==> config.mk <==
export PLATFORM = ihp-sg13g2
export DESIGN_NAME = fetch_stage
export DESIGN_NICKNAME = d
export VERILOG_FILES = /design/src/rtl/fetch_stage.sv
export SDC_FILE = /design/constraint.sdc
export NUM_CORES = 1
export LEC_CHECK = 0
export BUFFER_PORTS_ARGS = -buffer_cell sg13g2_buf_4
export CAP_MARGIN = 20
export CORE_UTILIZATION = 48
export DETAILED_ROUTE_END_ITERATION = 10
export GPL_TIMING_DRIVEN = 0
export PLACE_DENSITY = 0.78
export SYNTH_ARGS = -nofsm -noshare
export SYNTH_HDL_FRONTEND = slang
export SYNTH_SLANG_ARGS = --single-unit
==> constraint.sdc <==
create_clock -name clk -period 1.28 [get_ports clk]
set_input_delay 0.128 -clock clk [delete_from_list [all_inputs] [get_ports clk]]
set_output_delay 0.128 -clock clk [all_outputs]
set_load 0.01 [all_outputs]
==> src/rtl/fetch_stage.sv <==
// fetch_stage: instruction-fetch stage of the Beta pipeline.
// This stage owns the program counter. It drives the word-aligned fetch
// address to the instruction ROM and registers the returned word into the
// IF/RF pipeline register. It also handles stall, redirect, illegal-op trap
// and interrupt entry, and produces the r30 (XP) writeback.
//
// Fetch events, highest priority first:
//   event    | meaning
//   EV_ILLOP | decode trapped the current if_instr; vector to ILLOP_ADDR
//   EV_REDIR | taken branch/JMP from decode; squash the wrong-path fetch
//   EV_IRQ   | interrupt accepted in user mode; vector to XADR_ADDR
//   EV_STALL | decode busy; freeze PC and IF/RF
//   EV_SEQ   | normal sequential fetch, PC += 4
module fetch_stage #(
  parameter logic [31:0] RESET_ADDR = 32'd0,
  parameter logic [31:0] ILLOP_ADDR = 32'd504,
  parameter logic [31:0] XADR_ADDR  = 32'd508,
  parameter logic [31:0] NOP_INSTR  = 32'h83FFF800
) (
  input  logic        clk,
  input  logic        reset,
  output logic [31:0] pc,
  input  logic [31:0] id,
  input  logic        stall,
  input  logic        redirect_valid,
  input  logic [31:0] redirect_target,
  input  logic        illop,
  input  logic        irq,
  output logic        if_valid,
  output logic [31:0] if_instr,
  output logic [31:0] if_pc_plus4,
  output logic        xp_we,
  output logic [31:0] xp_data,
  output logic        supervisor
);

  typedef enum logic [2:0] {
    EV_SEQ   = 3'd0,
    EV_STALL = 3'd1,
    EV_IRQ   = 3'd2,
    EV_REDIR = 3'd3,
    EV_ILLOP = 3'd4
  } fetch_event_t;

  localparam logic [31:0] SUP_BIT   = 32'h8000_0000;
  localparam logic [31:0] WORD_MASK = 32'hFFFF_FFFC;

  // Vectors always enter supervisor mode and are forced word aligned.
  localparam logic [31:0] RESET_PC = (RESET_ADDR | SUP_BIT) & WORD_MASK;
  localparam logic [31:0] ILLOP_PC = (ILLOP_ADDR | SUP_BIT) & WORD_MASK;
  localparam logic [31:0] XADR_PC  = (XADR_ADDR  | SUP_BIT) & WORD_MASK;

  // Architectural state.
  logic [31:0] r_pc;
  logic        r_if_valid;
  logic [31:0] r_if_instr;
  logic [31:0] r_if_pc_plus4;
  logic        r_xp_we;
  logic [31:0] r_xp_data;

  // Combinational next-state.
  fetch_event_t w_event;
  logic [31:0]  w_fetch_addr;
  logic [31:0]  w_pc_plus4;
  logic [31:0]  w_pc_next;
  logic         w_load_ifrf;
  logic         w_bubble;
  logic         w_xp_we_next;
  logic [31:0]  w_xp_data_next;
  logic         w_irq_accept;

  // Fetch address and its 31-bit incremented successor (wraps, no mode bit).
  always_comb begin
    w_fetch_addr = {1'b0, r_pc[30:0] & 31'h7FFF_FFFC};
    w_pc_plus4   = {1'b0, w_fetch_addr[30:0] + 31'd4};
  end

  // Pick the single winning event for this cycle by priority.
  always_comb begin
    // An interrupt can only be taken from user mode in a cycle that would
    // otherwise fetch sequentially; if blocked the level simply waits.
    w_irq_accept = irq & ~r_pc[31] & ~stall & ~illop & ~redirect_valid;
    w_event      = EV_SEQ;
    if (illop) begin
      w_event = EV_ILLOP;
    end else if (redirect_valid) begin
      w_event = EV_REDIR;
    end else if (w_irq_accept) begin
      w_event = EV_IRQ;
    end else if (stall) begin
      w_event = EV_STALL;
    end
  end

  // Next PC, IF/RF load control and XP writeback for the chosen event.
  always_comb begin
    w_pc_next      = {r_pc[31], w_pc_plus4[30:0]};
    w_load_ifrf    = 1'b1;
    w_bubble       = 1'b0;
    w_xp_we_next   = 1'b0;
    w_xp_data_next = r_xp_data;
    unique case (w_event)
      EV_ILLOP: begin
        w_pc_next      = ILLOP_PC;
        w_bubble       = 1'b1;
        w_xp_we_next   = 1'b1;
        w_xp_data_next = r_if_pc_plus4;
      end
      EV_REDIR: begin
        // User code can never promote itself into supervisor mode.
        w_pc_next = {redirect_target[31] & r_pc[31],
                     redirect_target[30:0] & 31'h7FFF_FFFC};
        w_bubble  = 1'b1;
      end
      EV_IRQ: begin
        // The word fetched this cycle is squashed; XP returns to it + 4.
        w_pc_next      = XADR_PC;
        w_bubble       = 1'b1;
        w_xp_we_next   = 1'b1;
        w_xp_data_next = w_pc_plus4;
      end
      EV_STALL: begin
        w_pc_next   = r_pc;
        w_load_ifrf = 1'b0;
      end
      default: begin
        w_pc_next = {r_pc[31], w_pc_plus4[30:0]};
      end
    endcase
  end

  // PC register; reset wins over every event.
  always_ff @(posedge clk) begin
    if (reset) begin
      r_pc <= RESET_PC;
    end else begin
      r_pc <= w_pc_next;
    end
  end

  // IF/RF pipeline register: load the ROM word, a bubble, or hold on stall.
  always_ff @(posedge clk) begin
    if (reset) begin
      r_if_valid    <= 1'b0;
      r_if_instr    <= NOP_INSTR;
      r_if_pc_plus4 <= 32'd0;
    end else if (w_bubble) begin
      r_if_valid    <= 1'b0;
      r_if_instr    <= NOP_INSTR;
      r_if_pc_plus4 <= 32'd0;
    end else if (w_load_ifrf) begin
      r_if_valid    <= 1'b1;
      r_if_instr    <= id;
      r_if_pc_plus4 <= w_pc_plus4;
    end
  end

  // XP writeback: single-cycle strobe, data held between traps.
  always_ff @(posedge clk) begin
    if (reset) begin
      r_xp_we   <= 1'b0;
      r_xp_data <= 32'd0;
    end else begin
      r_xp_we   <= w_xp_we_next;
      r_xp_data <= w_xp_data_next;
    end
  end

  // Output mapping.
  always_comb begin
    pc          = w_fetch_addr;
    supervisor  = r_pc[31];
    if_valid    = r_if_valid;
    if_instr    = r_if_instr;
    if_pc_plus4 = r_if_pc_plus4;
    xp_we       = r_xp_we;
    xp_data     = r_xp_data;
  end

endmodule

* Word level (Yosys, flattened, before mapping)
Index checks and enable logic that the tools add are counted.
Widths: inputs -> output; s select.
** Cells by class
- Add/subtract/negate cells :: 1
- Multiply operators :: 0
- Div/mod/pow operators :: 0
- Order comparisons :: 0
- Eq/ne operators :: 4
- Shifts and indexed selects :: 0
- Mux-type cells :: 8
- Bitwise gates (word level) :: 10
- Reduce and logical (&&, ||, !) cells :: 6
** Operator list (count)
- $pmux 32 s4 :: 1
- $pmux 32 s2 :: 1
- $add 31x3->31 const B :: 1
- $eq 3x2->1 const B :: 2
- $and 1x1->1 :: 5
- $not 1->1 :: 5
- $mux 2 :: 2
- $reduce_or 2->1 :: 2
- $eq 3x1->1 const B :: 1
- $eq 3x3->1 const B :: 1
- $mux 1 :: 3
- $mux 3 :: 1
- $reduce_bool 3->1 :: 1
- $reduce_or 3->1 :: 1
- $reduce_and 2->1 :: 1
- $reduce_bool 2->1 :: 1
** Storage, ports and cells
- Register bits :: 129
- Latch bits :: 0
- RAM bits :: 0
- Bits in read-only memories :: 0
- Input bits :: 70
- Output and inout port bits :: 131
- Logic and storage cells :: 36
- Memories kept :: 0

* Logic depth before layout (Yosys ltp)
Gate-level depths: netlist (run 1).
- Depth after elaboration :: 12
- Mapped depth :: 8
- Gate-level depth less buffers :: 5

* Worst setup path after synthesis (run 1)
OpenSTA, ideal clock, no wires.
- Path kind :: flip-flop to flip-flop
- Start point :: register r_pc[2]
- End point :: register r_pc[21]
- Setup time :: 0.126 ns
- Data arrival time :: 1.317 ns
- Required time :: 1.154 ns
- Path slack :: -0.163 ns
- Stages on the path, launching flop included :: 8
- Path buffers :: 2
- Clock period less this slack :: 1.443 ns
- Cells stage by stage :: dfrbpq_1 buf_16 nand4_1 buf_4 nor4_2 nand4_1 mux2_1 a21oi_2
** On the way
- Cells in the longest elaborated chain, start to end :: 2
** RTL lines
- from (decl) :: RTL line 54 : logic [31:0] r_pc;
- from (signal assigned) :: RTL line 137 : r_pc <= w_pc_next;
- $add 31x3->31 :: RTL line 75 : w_pc_plus4 = {1'b0, w_fetch_addr[30:0] + 31'd4};
- $pmux 32 s4 :: RTL line 102 : unique case (w_event)
Every way passes these cells.
A chain may end at the register's enable or synchronous reset.

* Worst setup path after layout (run 1)
- Start point :: register r_pc[5]
- End point :: register r_if_pc_plus4[16] (netlist: if_pc_plus4[16])
** On the way
- Cells in the longest elaborated chain, start to end :: 1
** RTL lines
- $add 31x3->31 :: RTL line 75
- to (signal assigned) :: RTL line 154 : r_if_pc_plus4 <= w_pc_plus4;
- to (decl) :: RTL line 57 : logic [31:0] r_if_pc_plus4;
Every way passes these cells.

==> impl_results.md, run 1 <==
- Status: complete, but fails checks
- Failing checks: fanout limit, setup timing
- Leakage: 456.7 nW
- Layout area overhead: 63.47%
- Synth Warn #: 1
- Final worst slack: -163.0 ps
- CP cell instances: nand4_1 > buf_4 > buf_8 > buf_4 > nor3_2 > nand4_1 > xor2_1 > buf_2 > a21oi_2
- Initial antenna violation count: 0
- Most frequent cell after synthesis: dfrbpq_1
- Critical Path RT: 1520 ps
- Bufs and invs on worst path: 4
- Core box area: 23440 um2
- Synth Flop Type: dfrbpq_1
- Setup violators final: 50
- Clock Power Share: 0.457
- Chip Height: 190.6 um
- Net Sw Frac: 0.1769
- Largest net degree at the start of global routing: 17
- F_max: 693.0 MHz
- Nets: 1327
- Setup TNS: -4076 ps
- DIE WIDTH: 190.6 um
- Critical Path End Type: register
- Tmin final: 1443 ps
- WP data arrival: 1680 ps
- Tap cell count: 0
- # diodes: 0
- # fillers: 929
- Vias in the first global route: around 7000
- Post-synth top area share: 0.5142
- Cell taking the most area after synthesis: dfrbpq_1
- Total GRT Usage: 0.1320
- Mapped Cells: 734
- First-pass GRT wire length: 53.58 mm
- Worst rel slew slack: 0.8816
- I/O pin total: around 200
- Slowest CP cell: nand4_1
- Sequential fraction of the synthesis area: 0.5142
- Inserted Clock Buffers: 49
- Starting Density: 0.4958
- CP delay by family, top: simple AND/OR/NAND/NOR gates
- Fin. Hold Viols: 0
- Setup CP Type: reg2reg
- Max FO, Critical Path: 4
- Yosys cell types: 35
- HPWL after DPL: 26.74 mm
- Synth Register Bits: 122
- Net Switching: between 0.002 and 0.0025 W
- Largest stage delay on the critical path: around 220 ps
- CTS Sinks: 122
- Cell area after synthesis: 11620 um2
- Antenna viol nets, final: 0
- FP Rows: 40
- Reg clk slew, reported paths: 20 ps
- Placed instance count: 1105
- DRT Wirelength: 36.87 mm
- Skew-Pair Late Insertion Delay: 370 ps
- H-tree depth: 5
- Pwr dens: between 500 and 600 nW/um2
- Gr ovfl total: 0
- Unrepaired setup endpoints after global routing: true
- Comb pwr share: 0.080
- TritonCTS clock tree: built
- Pins over their fanout limit: 1
- Placer Congestion: between 0.5 and 0.6
- Period utilization: 1.127
- Worst slew pin tran: ~300 ps
- Average wire per standard cell: between 20 and 30 um
- Initial drt markers: 615
- Clock Skew: 5.529 ps
- MaxCap Viol Count: 0
- Critical Path Source Type: register
- Final Max Slew Viols: 0
- Cell internal pwr: 0.009381 W
- Sequential cell fraction of total power: 0.463
- DRT Pass-1 Iters: 5
- Drc violations: 0
- Max Root-Sink Buffers: 3
- Largest cells by area after synthesis: dfrbpq_1, a21oi_1, nand2_1
- Post-synth top cells: dfrbpq_1, nand2_1, a21oi_1
- Worst VDD drop: 19.91 mV
- Class of the worst hold path: in2reg
- Ratio of cells with drive above 1 in the final layout: 0.2807
- Vias: 7309
- Non-filler cells, final: 1261
- Die ar.: 36330 um2
- Number of port buffers: 188
- Final hold slack: 21.37 ps
- Root Driver: buf_8
- Mean Syn Cell Area: 15.84 um2
- Drt via density: 5.796
[power by group through the flow]
stage                     sequential, W  clock (W)  combinational (W)
after detailed placement        0.00531          0           0.000722
after global placement          0.00531          0           0.000682
final                           0.00528    0.00521           0.000908
after floorplan                 0.00531          0           0.000323
after global routing            0.00528    0.00542           0.000978
after CTS                       0.00527    0.00522           0.000849
[worst reg2reg max path, stage delays in order (launching register included)]
cell      delay (ps)
dfrbpq_2         190
nand4_1          170
buf_4            130
buf_8             80
buf_4             80
nor3_2           120
nand4_1          220
xor2_1           150
buf_2            120
a21oi_2           80
[layout make-up]
cell class / instances / area (um2) / area share
clock buffer: 49 / 1504 / 0.07916
tie: 131 / 950.7 / 0.05004
timing repair buffer: 351 / 4759 / 0.2505
inverter: 19 / 103.4 / 0.005443
multi-input combinational: 518 / 5117 / 0.2693
buffer: 65 / 546.1 / 0.02874
sequential: 122 / 5988 / 0.3151
clock inverter: 6 / 32.66 / 0.001719
[flip-flops by register name, indices dropped and copies added (netlist names)]
register     flops
if_valid         1
r_pc            30
if_pc_plus4     29
xp_data         29
xp_we            1
if_instr        32
[cell usage in the layout (no fill, tap or decap), types with 12 or more instances in the layout]
master,Yosys,routed
nand3_1,33,33
a21oi_1,89,75
a22oi_1,24,24
tiehi,1,122
a221oi_1,12,12
mux2_1,12,12
dlygate4sd3_1,0,49
inv_1,19,25
o21ai_1,63,63
dfrbpq_1,122,116
buf_8,2,50
buf_16,1,17
a21oi_2,1,15
buf_2,8,33
buf_4,4,202
nor3_1,31,24
buf_1,58,114
nor2_1,70,63
nand2_1,90,89
xnor2_1,18,18
[path summary, 6_finish.rpt]
path / startpoint / to / slack, ps / depth (start not counted)
worst max-delay path: r_pc[5] / if_pc_plus4[16] / -160 / 9
worst min-delay path: redirect_target[25] / r_pc[25] / 20 / 3
worst max register to register: r_pc[5] / if_pc_plus4[16] / -160 / 9
worst min register to register: if_instr[9] / if_instr[9] / 290 / 2
[per-stage QoR]
step                  util  cell area, um2  total power [W]  setup WS [ps]
floorplan                -           12620         0.005638         -112.9
global placement    0.6546           15350         0.005989         -475.8
detailed placement  0.6714           15740         0.006033         -855.2
CTS                 0.7926           18580          0.01134         -175.3
global route        0.8105           19000          0.01168         -224.6
finish              0.8105           19000          0.01140         -163.0
[cells by family after synthesis]
group,share of synthesized area
compound gates,0.1595
mux,0.01873
other cells,0.001249
xor+xnor,0.03247
flops,0.5142
buf+inv,0.06432
simple gates,0.2095
[what timing repair did]
action	in CTS	in global routing
hold endpoints to repair	49	0
hold buffers	49	0
resized for setup	83	37
setup endpoints to repair	115	95
pin swaps	22	38
setup buffers	28	35
[per-layer routing]
metal / wire, um / GRT usage / vias up
Metal1: - / - / 3561
Metal4: 3149 / 0.007127 / 12
Metal3: 15420 / 0.1959 / 432
Metal5: 70 / 0 / -
Metal2: 18230 / 0.3415 / 3304
Note: power is estimated with default switching activity, not from simulation.
==> run 2: changes to the inputs <==
- CORE_UTILIZATION: 48 -> 55
- PLACE_DENSITY: 0.78 -> 0.85
- clock period: 1.28 -> 1.8 ns (I/O delays scaled with it)
==> impl_results.md, run 2 (synthesis results as in run 1) <==
- DIE WIDTH: 180.4 um (-5.4%)
- Status: complete, but fails checks
- Final Max Slew Viols: 0 (unchanged)
- First-pass GRT wire length: 54.32 mm (+1.4%)
- FF+latch area: 5978 um2 (-0.15%)
- Period utilization: 0.9591 (-0.1682)
- WP data arrival: 1950 ps (+270 ps)
- DRT Pass-1 Iters: 5 (unchanged)
- Unrepaired setup endpoints after global routing: false
- Tmin final: 1726 ps (+283.4 ps)
- Multi-input logic area: 4926 um2 (-3.7%)
- Most common cell after layout, fill and taps aside: buf_4
- Critical path startpoint: r_pc[2]
- Pwr dens: 456.7 nW/um2 (-24%)
- Vias in the first global route: 7013 (-0.26%)
- Setup violators final: 0 (-100%)
- Initial antenna violation count: 0 (unchanged)
- Placer Congestion: 0.5351 (-0.78%)
- Initial drt markers: 609 (-0.98%)
- Class of the worst hold path: in2reg
- Drc violations: 0 (unchanged)
- Nets: 1255 (-5.4%)
- Clock Skew: 11.79 ps (+6.261 ps)
- Critical Path RT: 2030 ps (+510 ps)
- WHS Path Cells: 3 (unchanged)
- F_max: 579.2 MHz (-16%)
- Metal3 Track Usage GR: 0.2206 (+0.02465)
- CTS Sinks: 122 (unchanged)
- Final Core Density: 0.8495 (+0.03899)
- Ratio of cells with drive above 1 in the final layout: 0.2389 (-0.04187)
- Inserted Clock Buffers: 49 (unchanged)
- Vias: 7189 (-1.6%)
- Antenna viol nets, final: 0 (unchanged)
- Reg clk slew, reported paths: 30 ps (about the same)
- TritonCTS clock tree: built
- Critical R2R Launch: r_pc[2]
- HPWL after DPL: 26.63 mm (-0.38%)
- Skew-Pair Late Insertion Delay: 370 ps (about the same)
- Fin. Hold Viols: 0 (unchanged)
- Metal2 usage: 0.3774 (+0.03593)
- Failing checks: fanout limit
- Max reg flops: 32 (unchanged)
- Die ar.: 32530 um2 (-10%)
- Average wire per standard cell: 30.85 um (+5.5%)
- FP Rows: 38 (-5.0%)
- Post-DP Area: 15680 um2 (-0.37%)
- Tap cell count: 0 (unchanged)
- MaxCap Viol Count: 0 (unchanged)
- Largest net degree at the start of global routing: 17 (unchanged)
- Commonest non-fill, non-tap cells in the layout: buf_4, tiehi, dfrbpq_1, buf_1, nand2_1
- DRT Wirelength: 36.68 mm (-0.54%)
- Worst VDD drop: 5.616 mV (-72%)
- Worst slew pin tran: 482.6 ps (+185.8 ps)
- Pins over their fanout limit: 1 (unchanged)
- Post-route cell area: 17690 um2 (-6.9%)
- GR peak layer: Metal2
- Max Root-Sink Buffers: 3 (unchanged)
- Max FO, Critical Path: 8 (+4)
- Hold path startpoint: id[18]
- Flop-to-flop setup slack: 70 ps (+240 ps)
- Hold path endpoint: if_instr[18]
- # fillers: 745 (-20%)
- Leakage: 362.7 nW (-21%)
- Core box area: 20820 um2 (-11%)
- Starting Density: 0.5582 (+0.06239)
- Reg2reg end: xp_data[13]
- Worst rel slew slack: 0.8075 (-0.07408)
- Setup TNS: 0 ps (+4076 ps)
- Setup CP Type: reg2reg
- I/O pin total: 201 (unchanged)
- Drt via density: 6.046 (+4.3%)
- Critical Path Source Type: register
- Critical Path End Type: register
- Layout area overhead: 52.19%
- Root Driver: buf_8
- Gr ovfl total: 0 (unchanged)
- Number of port buffers: 188 (unchanged)
- Chip Height: 180.4 um (-5.4%)
- R2R depth: 9 (unchanged)
- Total GRT Usage: 0.1483 (+0.01634)
- # diodes: 0 (unchanged)
- H-tree depth: 5 (unchanged)
- GR Util Metal4: 0.01523 (+0.008101)
==> run 2: cell types whose count changed in the layout (fill, tap and decap cells not counted), moves of 7 or more <==
cell / delta
dlygate4sd3_1: -33
buf_8: -13
buf_2: -11
a21oi_1: +9
a21oi_2: -9
buf_4: -8
buf_1: -7
nor2_1: +7
nor2_2: -7
nor3_1: +7
nor3_2: -7
==> run 2: report_power, final <==
group          internal (W)  switching [W]
Sequential          0.00371      0.0000442
Clock               0.00264        0.00112
Combinational      0.000259       0.000308
Total               0.00661        0.00147
==> run 2: repair_timing <==
action                                 in CTS  in global routing
hold buffers                               14                  2
setup buffers                              11                  3
setup endpoints to repair                  69                 64
endpoints found under the hold margin      14                  2
resized for setup                          13                 18
pin swaps                                   6                  6
==> run 2: cell type report <==
| type | count | share of cell area |
|---|---|---|
| flip-flops and latches | 122 | 0.3380 |
| multi-input cells | 518 | 0.2785 |
| clock inverters | 6 | 0.001846 |
| plain buffers | 73 | 0.03652 |
| clock buffers | 49 | 0.08503 |
| inverters | 19 | 0.005847 |
| tie cells | 131 | 0.05375 |
| repair buffers | 271 | 0.2005 |
==> run 2: how the worst max path moves through the flow <==
| stage | end | cells past startpoint |
|---|---|---|
| 2_1_floorplan | r_pc[21] | 7 |
| 6_report | xp_data[13] | 9 |
| 5_1_grt | xp_data[26] | 12 |
| 3_5_place_dp | xp_data[26] | 11 |
| 3_3_place_gp | if_pc_plus4[21] | 7 |
| 4_1_cts | xp_data[18] | 12 |
==> run 2: worst max-delay path, stage by stage (launching register included) <==
cell	delay (ps)
dfrbpq_2	220
buf_16	80
buf_8	70
nand4_1	160
buf_4	130
buf_4	90
nor4_1	430
xor2_1	240
nand2_1	80
a21oi_1	80
==> run 2: through the flow <==
stage | cells | setup slack (ps) | power [W] | hold WS [ps]
4_1_cts | 1185 | 1.765 | 0.008023 | 2.218
2_1_floorplan | 863 | 356.8 | 0.004007 | 290.4
3_3_place_gp | 1051 | 40.52 | 0.004252 | 285.6
6_report | 1189 | 73.53 | 0.008079 | 7.899
5_1_grt | 1189 | 11.37 | 0.008259 | 3.707
3_5_place_dp | 1105 | -511.3 | 0.004285 | 289.4
==> run 2: layer usage <==
metal / routed length (um) / share of wire
Metal3: 15440 / 0.42
Metal2: 17880 / 0.49
Metal4: 3200 / 0.087
Metal5: 161 / 0.0044
==> run 3: changes to the inputs <==
==> constraint.sdc (replaced) <==
create_clock -name clk -period 1.8 [get_ports clk]
set_input_delay 0.36 -clock clk [delete_from_list [all_inputs] [get_ports clk]]
set_output_delay 0.36 -clock clk [all_outputs]
set_load 0.01 [all_outputs]
==> impl_results.md, run 3 (synthesis results as in run 1) <==
- Critical Path Source Type: register
- TritonCTS clock tree: built
- First-pass GRT wire length: 52.97 mm (-2.5%)
- MaxCap Viol Count: 0 (unchanged)
- Worst slew pin tran: 466.1 ps (-16.52 ps)
- Initial drt markers: 591 (-3.0%)
- Worst rel slew slack: 0.8141 (+0.006588)
- FP Rows: 38 (unchanged)
- Reg clk slew, reported paths: 30 ps (about the same)
- Tmin final: 1748 ps (+21.11 ps)
- Tap cell count: 0 (unchanged)
- I/O pin total: 201 (unchanged)
- # fillers: 787 (+5.6%)
- Fin. Hold Viols: 0 (unchanged)
- Largest net degree at the start of global routing: 17 (unchanged)
- Worst VDD drop: 7.111 mV (+27%)
- Class of the worst hold path: in2reg
- Most common cell after layout, fill and taps aside: buf_4
- Max Root-Sink Buffers: 3 (unchanged)
- Starting Density: 0.5582 (unchanged)
- Critical Path End Type: register
- Setup violators final: 0 (unchanged)
- Drc violations: 0 (unchanged)
- Inserted Clock Buffers: 49 (unchanged)
- Final Max Slew Viols: 0 (unchanged)
- Leakage: 366.8 nW (+1.1%)
- Vias in the first global route: 6911 (-1.5%)
- Antenna viol nets, final: 0 (unchanged)
- Gr ovfl total: 0 (unchanged)
- Status: complete, but fails checks
- Setup CP Type: reg2reg
- Drt via density: 6.032 (-0.24%)
- Average wire per standard cell: 30.37 um (-1.5%)
- Critical Path RT: 2010 ps (-20 ps)
- CTS Sinks: 122 (unchanged)
- Placer Congestion: 0.5351 (unchanged)
- Ratio of cells with drive above 1 in the final layout: 0.2455 (+0.006668)
- Max FO, Critical Path: 8 (unchanged)
- Final Core Density: 0.8376 (-0.01194)
- Period utilization: 0.9709 (+0.01173)
- Hold_buf cts: 0 (-14)
- F_max: 572.2 MHz (-1.2%)
- Setup TNS: 0 ps (unchanged)
- DIE WIDTH: 180.4 um (unchanged)
- Root Driver: buf_8
- Pwr dens: 460.7 nW/um2 (+0.88%)
- Layout area overhead: 50.05%
- DRT Pass-1 Iters: 5 (unchanged)
- WP data arrival: 1960 ps (about the same)
- Chip Height: 180.4 um (unchanged)
- Vias: 7075 (-1.6%)
- Core box area: 20820 um2 (unchanged)
- Die ar.: 32530 um2 (unchanged)
- # diodes: 0 (unchanged)
- Initial antenna violation count: 0 (unchanged)
- H-tree depth: 5 (unchanged)
- Number of port buffers: 188 (unchanged)
- DRT Wirelength: 35.62 mm (-2.9%)
- Pins over their fanout limit: 1 (unchanged)
- Nets: 1239 (-1.3%)
- Final hold slack: 170.7 ps (+162.8 ps)
- Total GRT Usage: 0.1442 (-0.004118)
- Commonest non-fill, non-tap cells in the layout: buf_4, tiehi, dfrbpq_1, buf_1, nand2_1
- Skew-Pair Late Insertion Delay: 360 ps (about the same)
- Clock Skew: 5.158 ps (-6.632 ps)
- Total power: 0.008035 W (-0.54%)
- HPWL after DPL: 26.63 mm (unchanged)
- Max reg flops: 32 (unchanged)
- Failing checks: fanout limit
==> run 3: per-stage QoR <==
step	setup slack, ps	instances	cell area (um2)
detailed placement	-609.2	1105	15680
global placement	-99.56	1051	15290
finish	52.42	1173	17440
floorplan	356.8	863	12560
CTS	0.5103	1171	17360
global route	-7.509	1173	17440
==> run 3: report_power, final <==
group / switching [W] / total, W / internal (W)
Combinational: 0.000300 / 0.000541 / 0.000241
Sequential: 0.0000428 / 0.00375 / 0.00371
Clock: 0.00110 / 0.00374 / 0.00264
Total: 0.00145 / 0.00804 / 0.00659
==> run 3: what timing repair did <==
item | in CTS | in global routing
gates resized for setup | 18 | 17
setup buffers | 11 | 2
endpoints found under the setup margin | 73 | 68
pin swaps | 4 | 4
==> run 3: path summary, 6_finish.rpt <==
path          startpoint     endpoint  slack (ps)  depth (start not counted)
max              r_pc[2]     r_pc[16]          50                          9
min                id[8]  if_instr[8]         170                          3
max reg2reg      r_pc[2]     r_pc[16]          50                          9
min reg2reg  if_instr[8]  if_instr[8]         300                          2
==> run 3: critical path: stages, from the launching register on <==
cell and delay [ps]:
dfrbpq_2 220, buf_16 90, buf_8 80, nand4_1 160, buf_4 130, buf_4 90, nor3_1 220, nand4_1 280
or2_1 180, a221oi_1 150
==> run 3: per-layer routing <==
metal | GRT usage | wire, um
Metal5 | 0 | 41
Metal3 | 0.2190 | 15260
Metal4 | 0.01372 | 3247
Metal2 | 0.3621 | 17070
==> run 3: layout make-up <==
class	count	area, um2	share of cell area
Sequential cell	122	5978	0.3428
Multi-Input combinational cell	518	4915	0.2818
Timing Repair Buffer	255	3308	0.1897
Clock buffer	49	1504	0.08625
Tie cell	131	950.7	0.05452
Buffer	73	647.7	0.03714
Inverter	19	103.4	0.005930
Clock inverter	6	32.66	0.001873
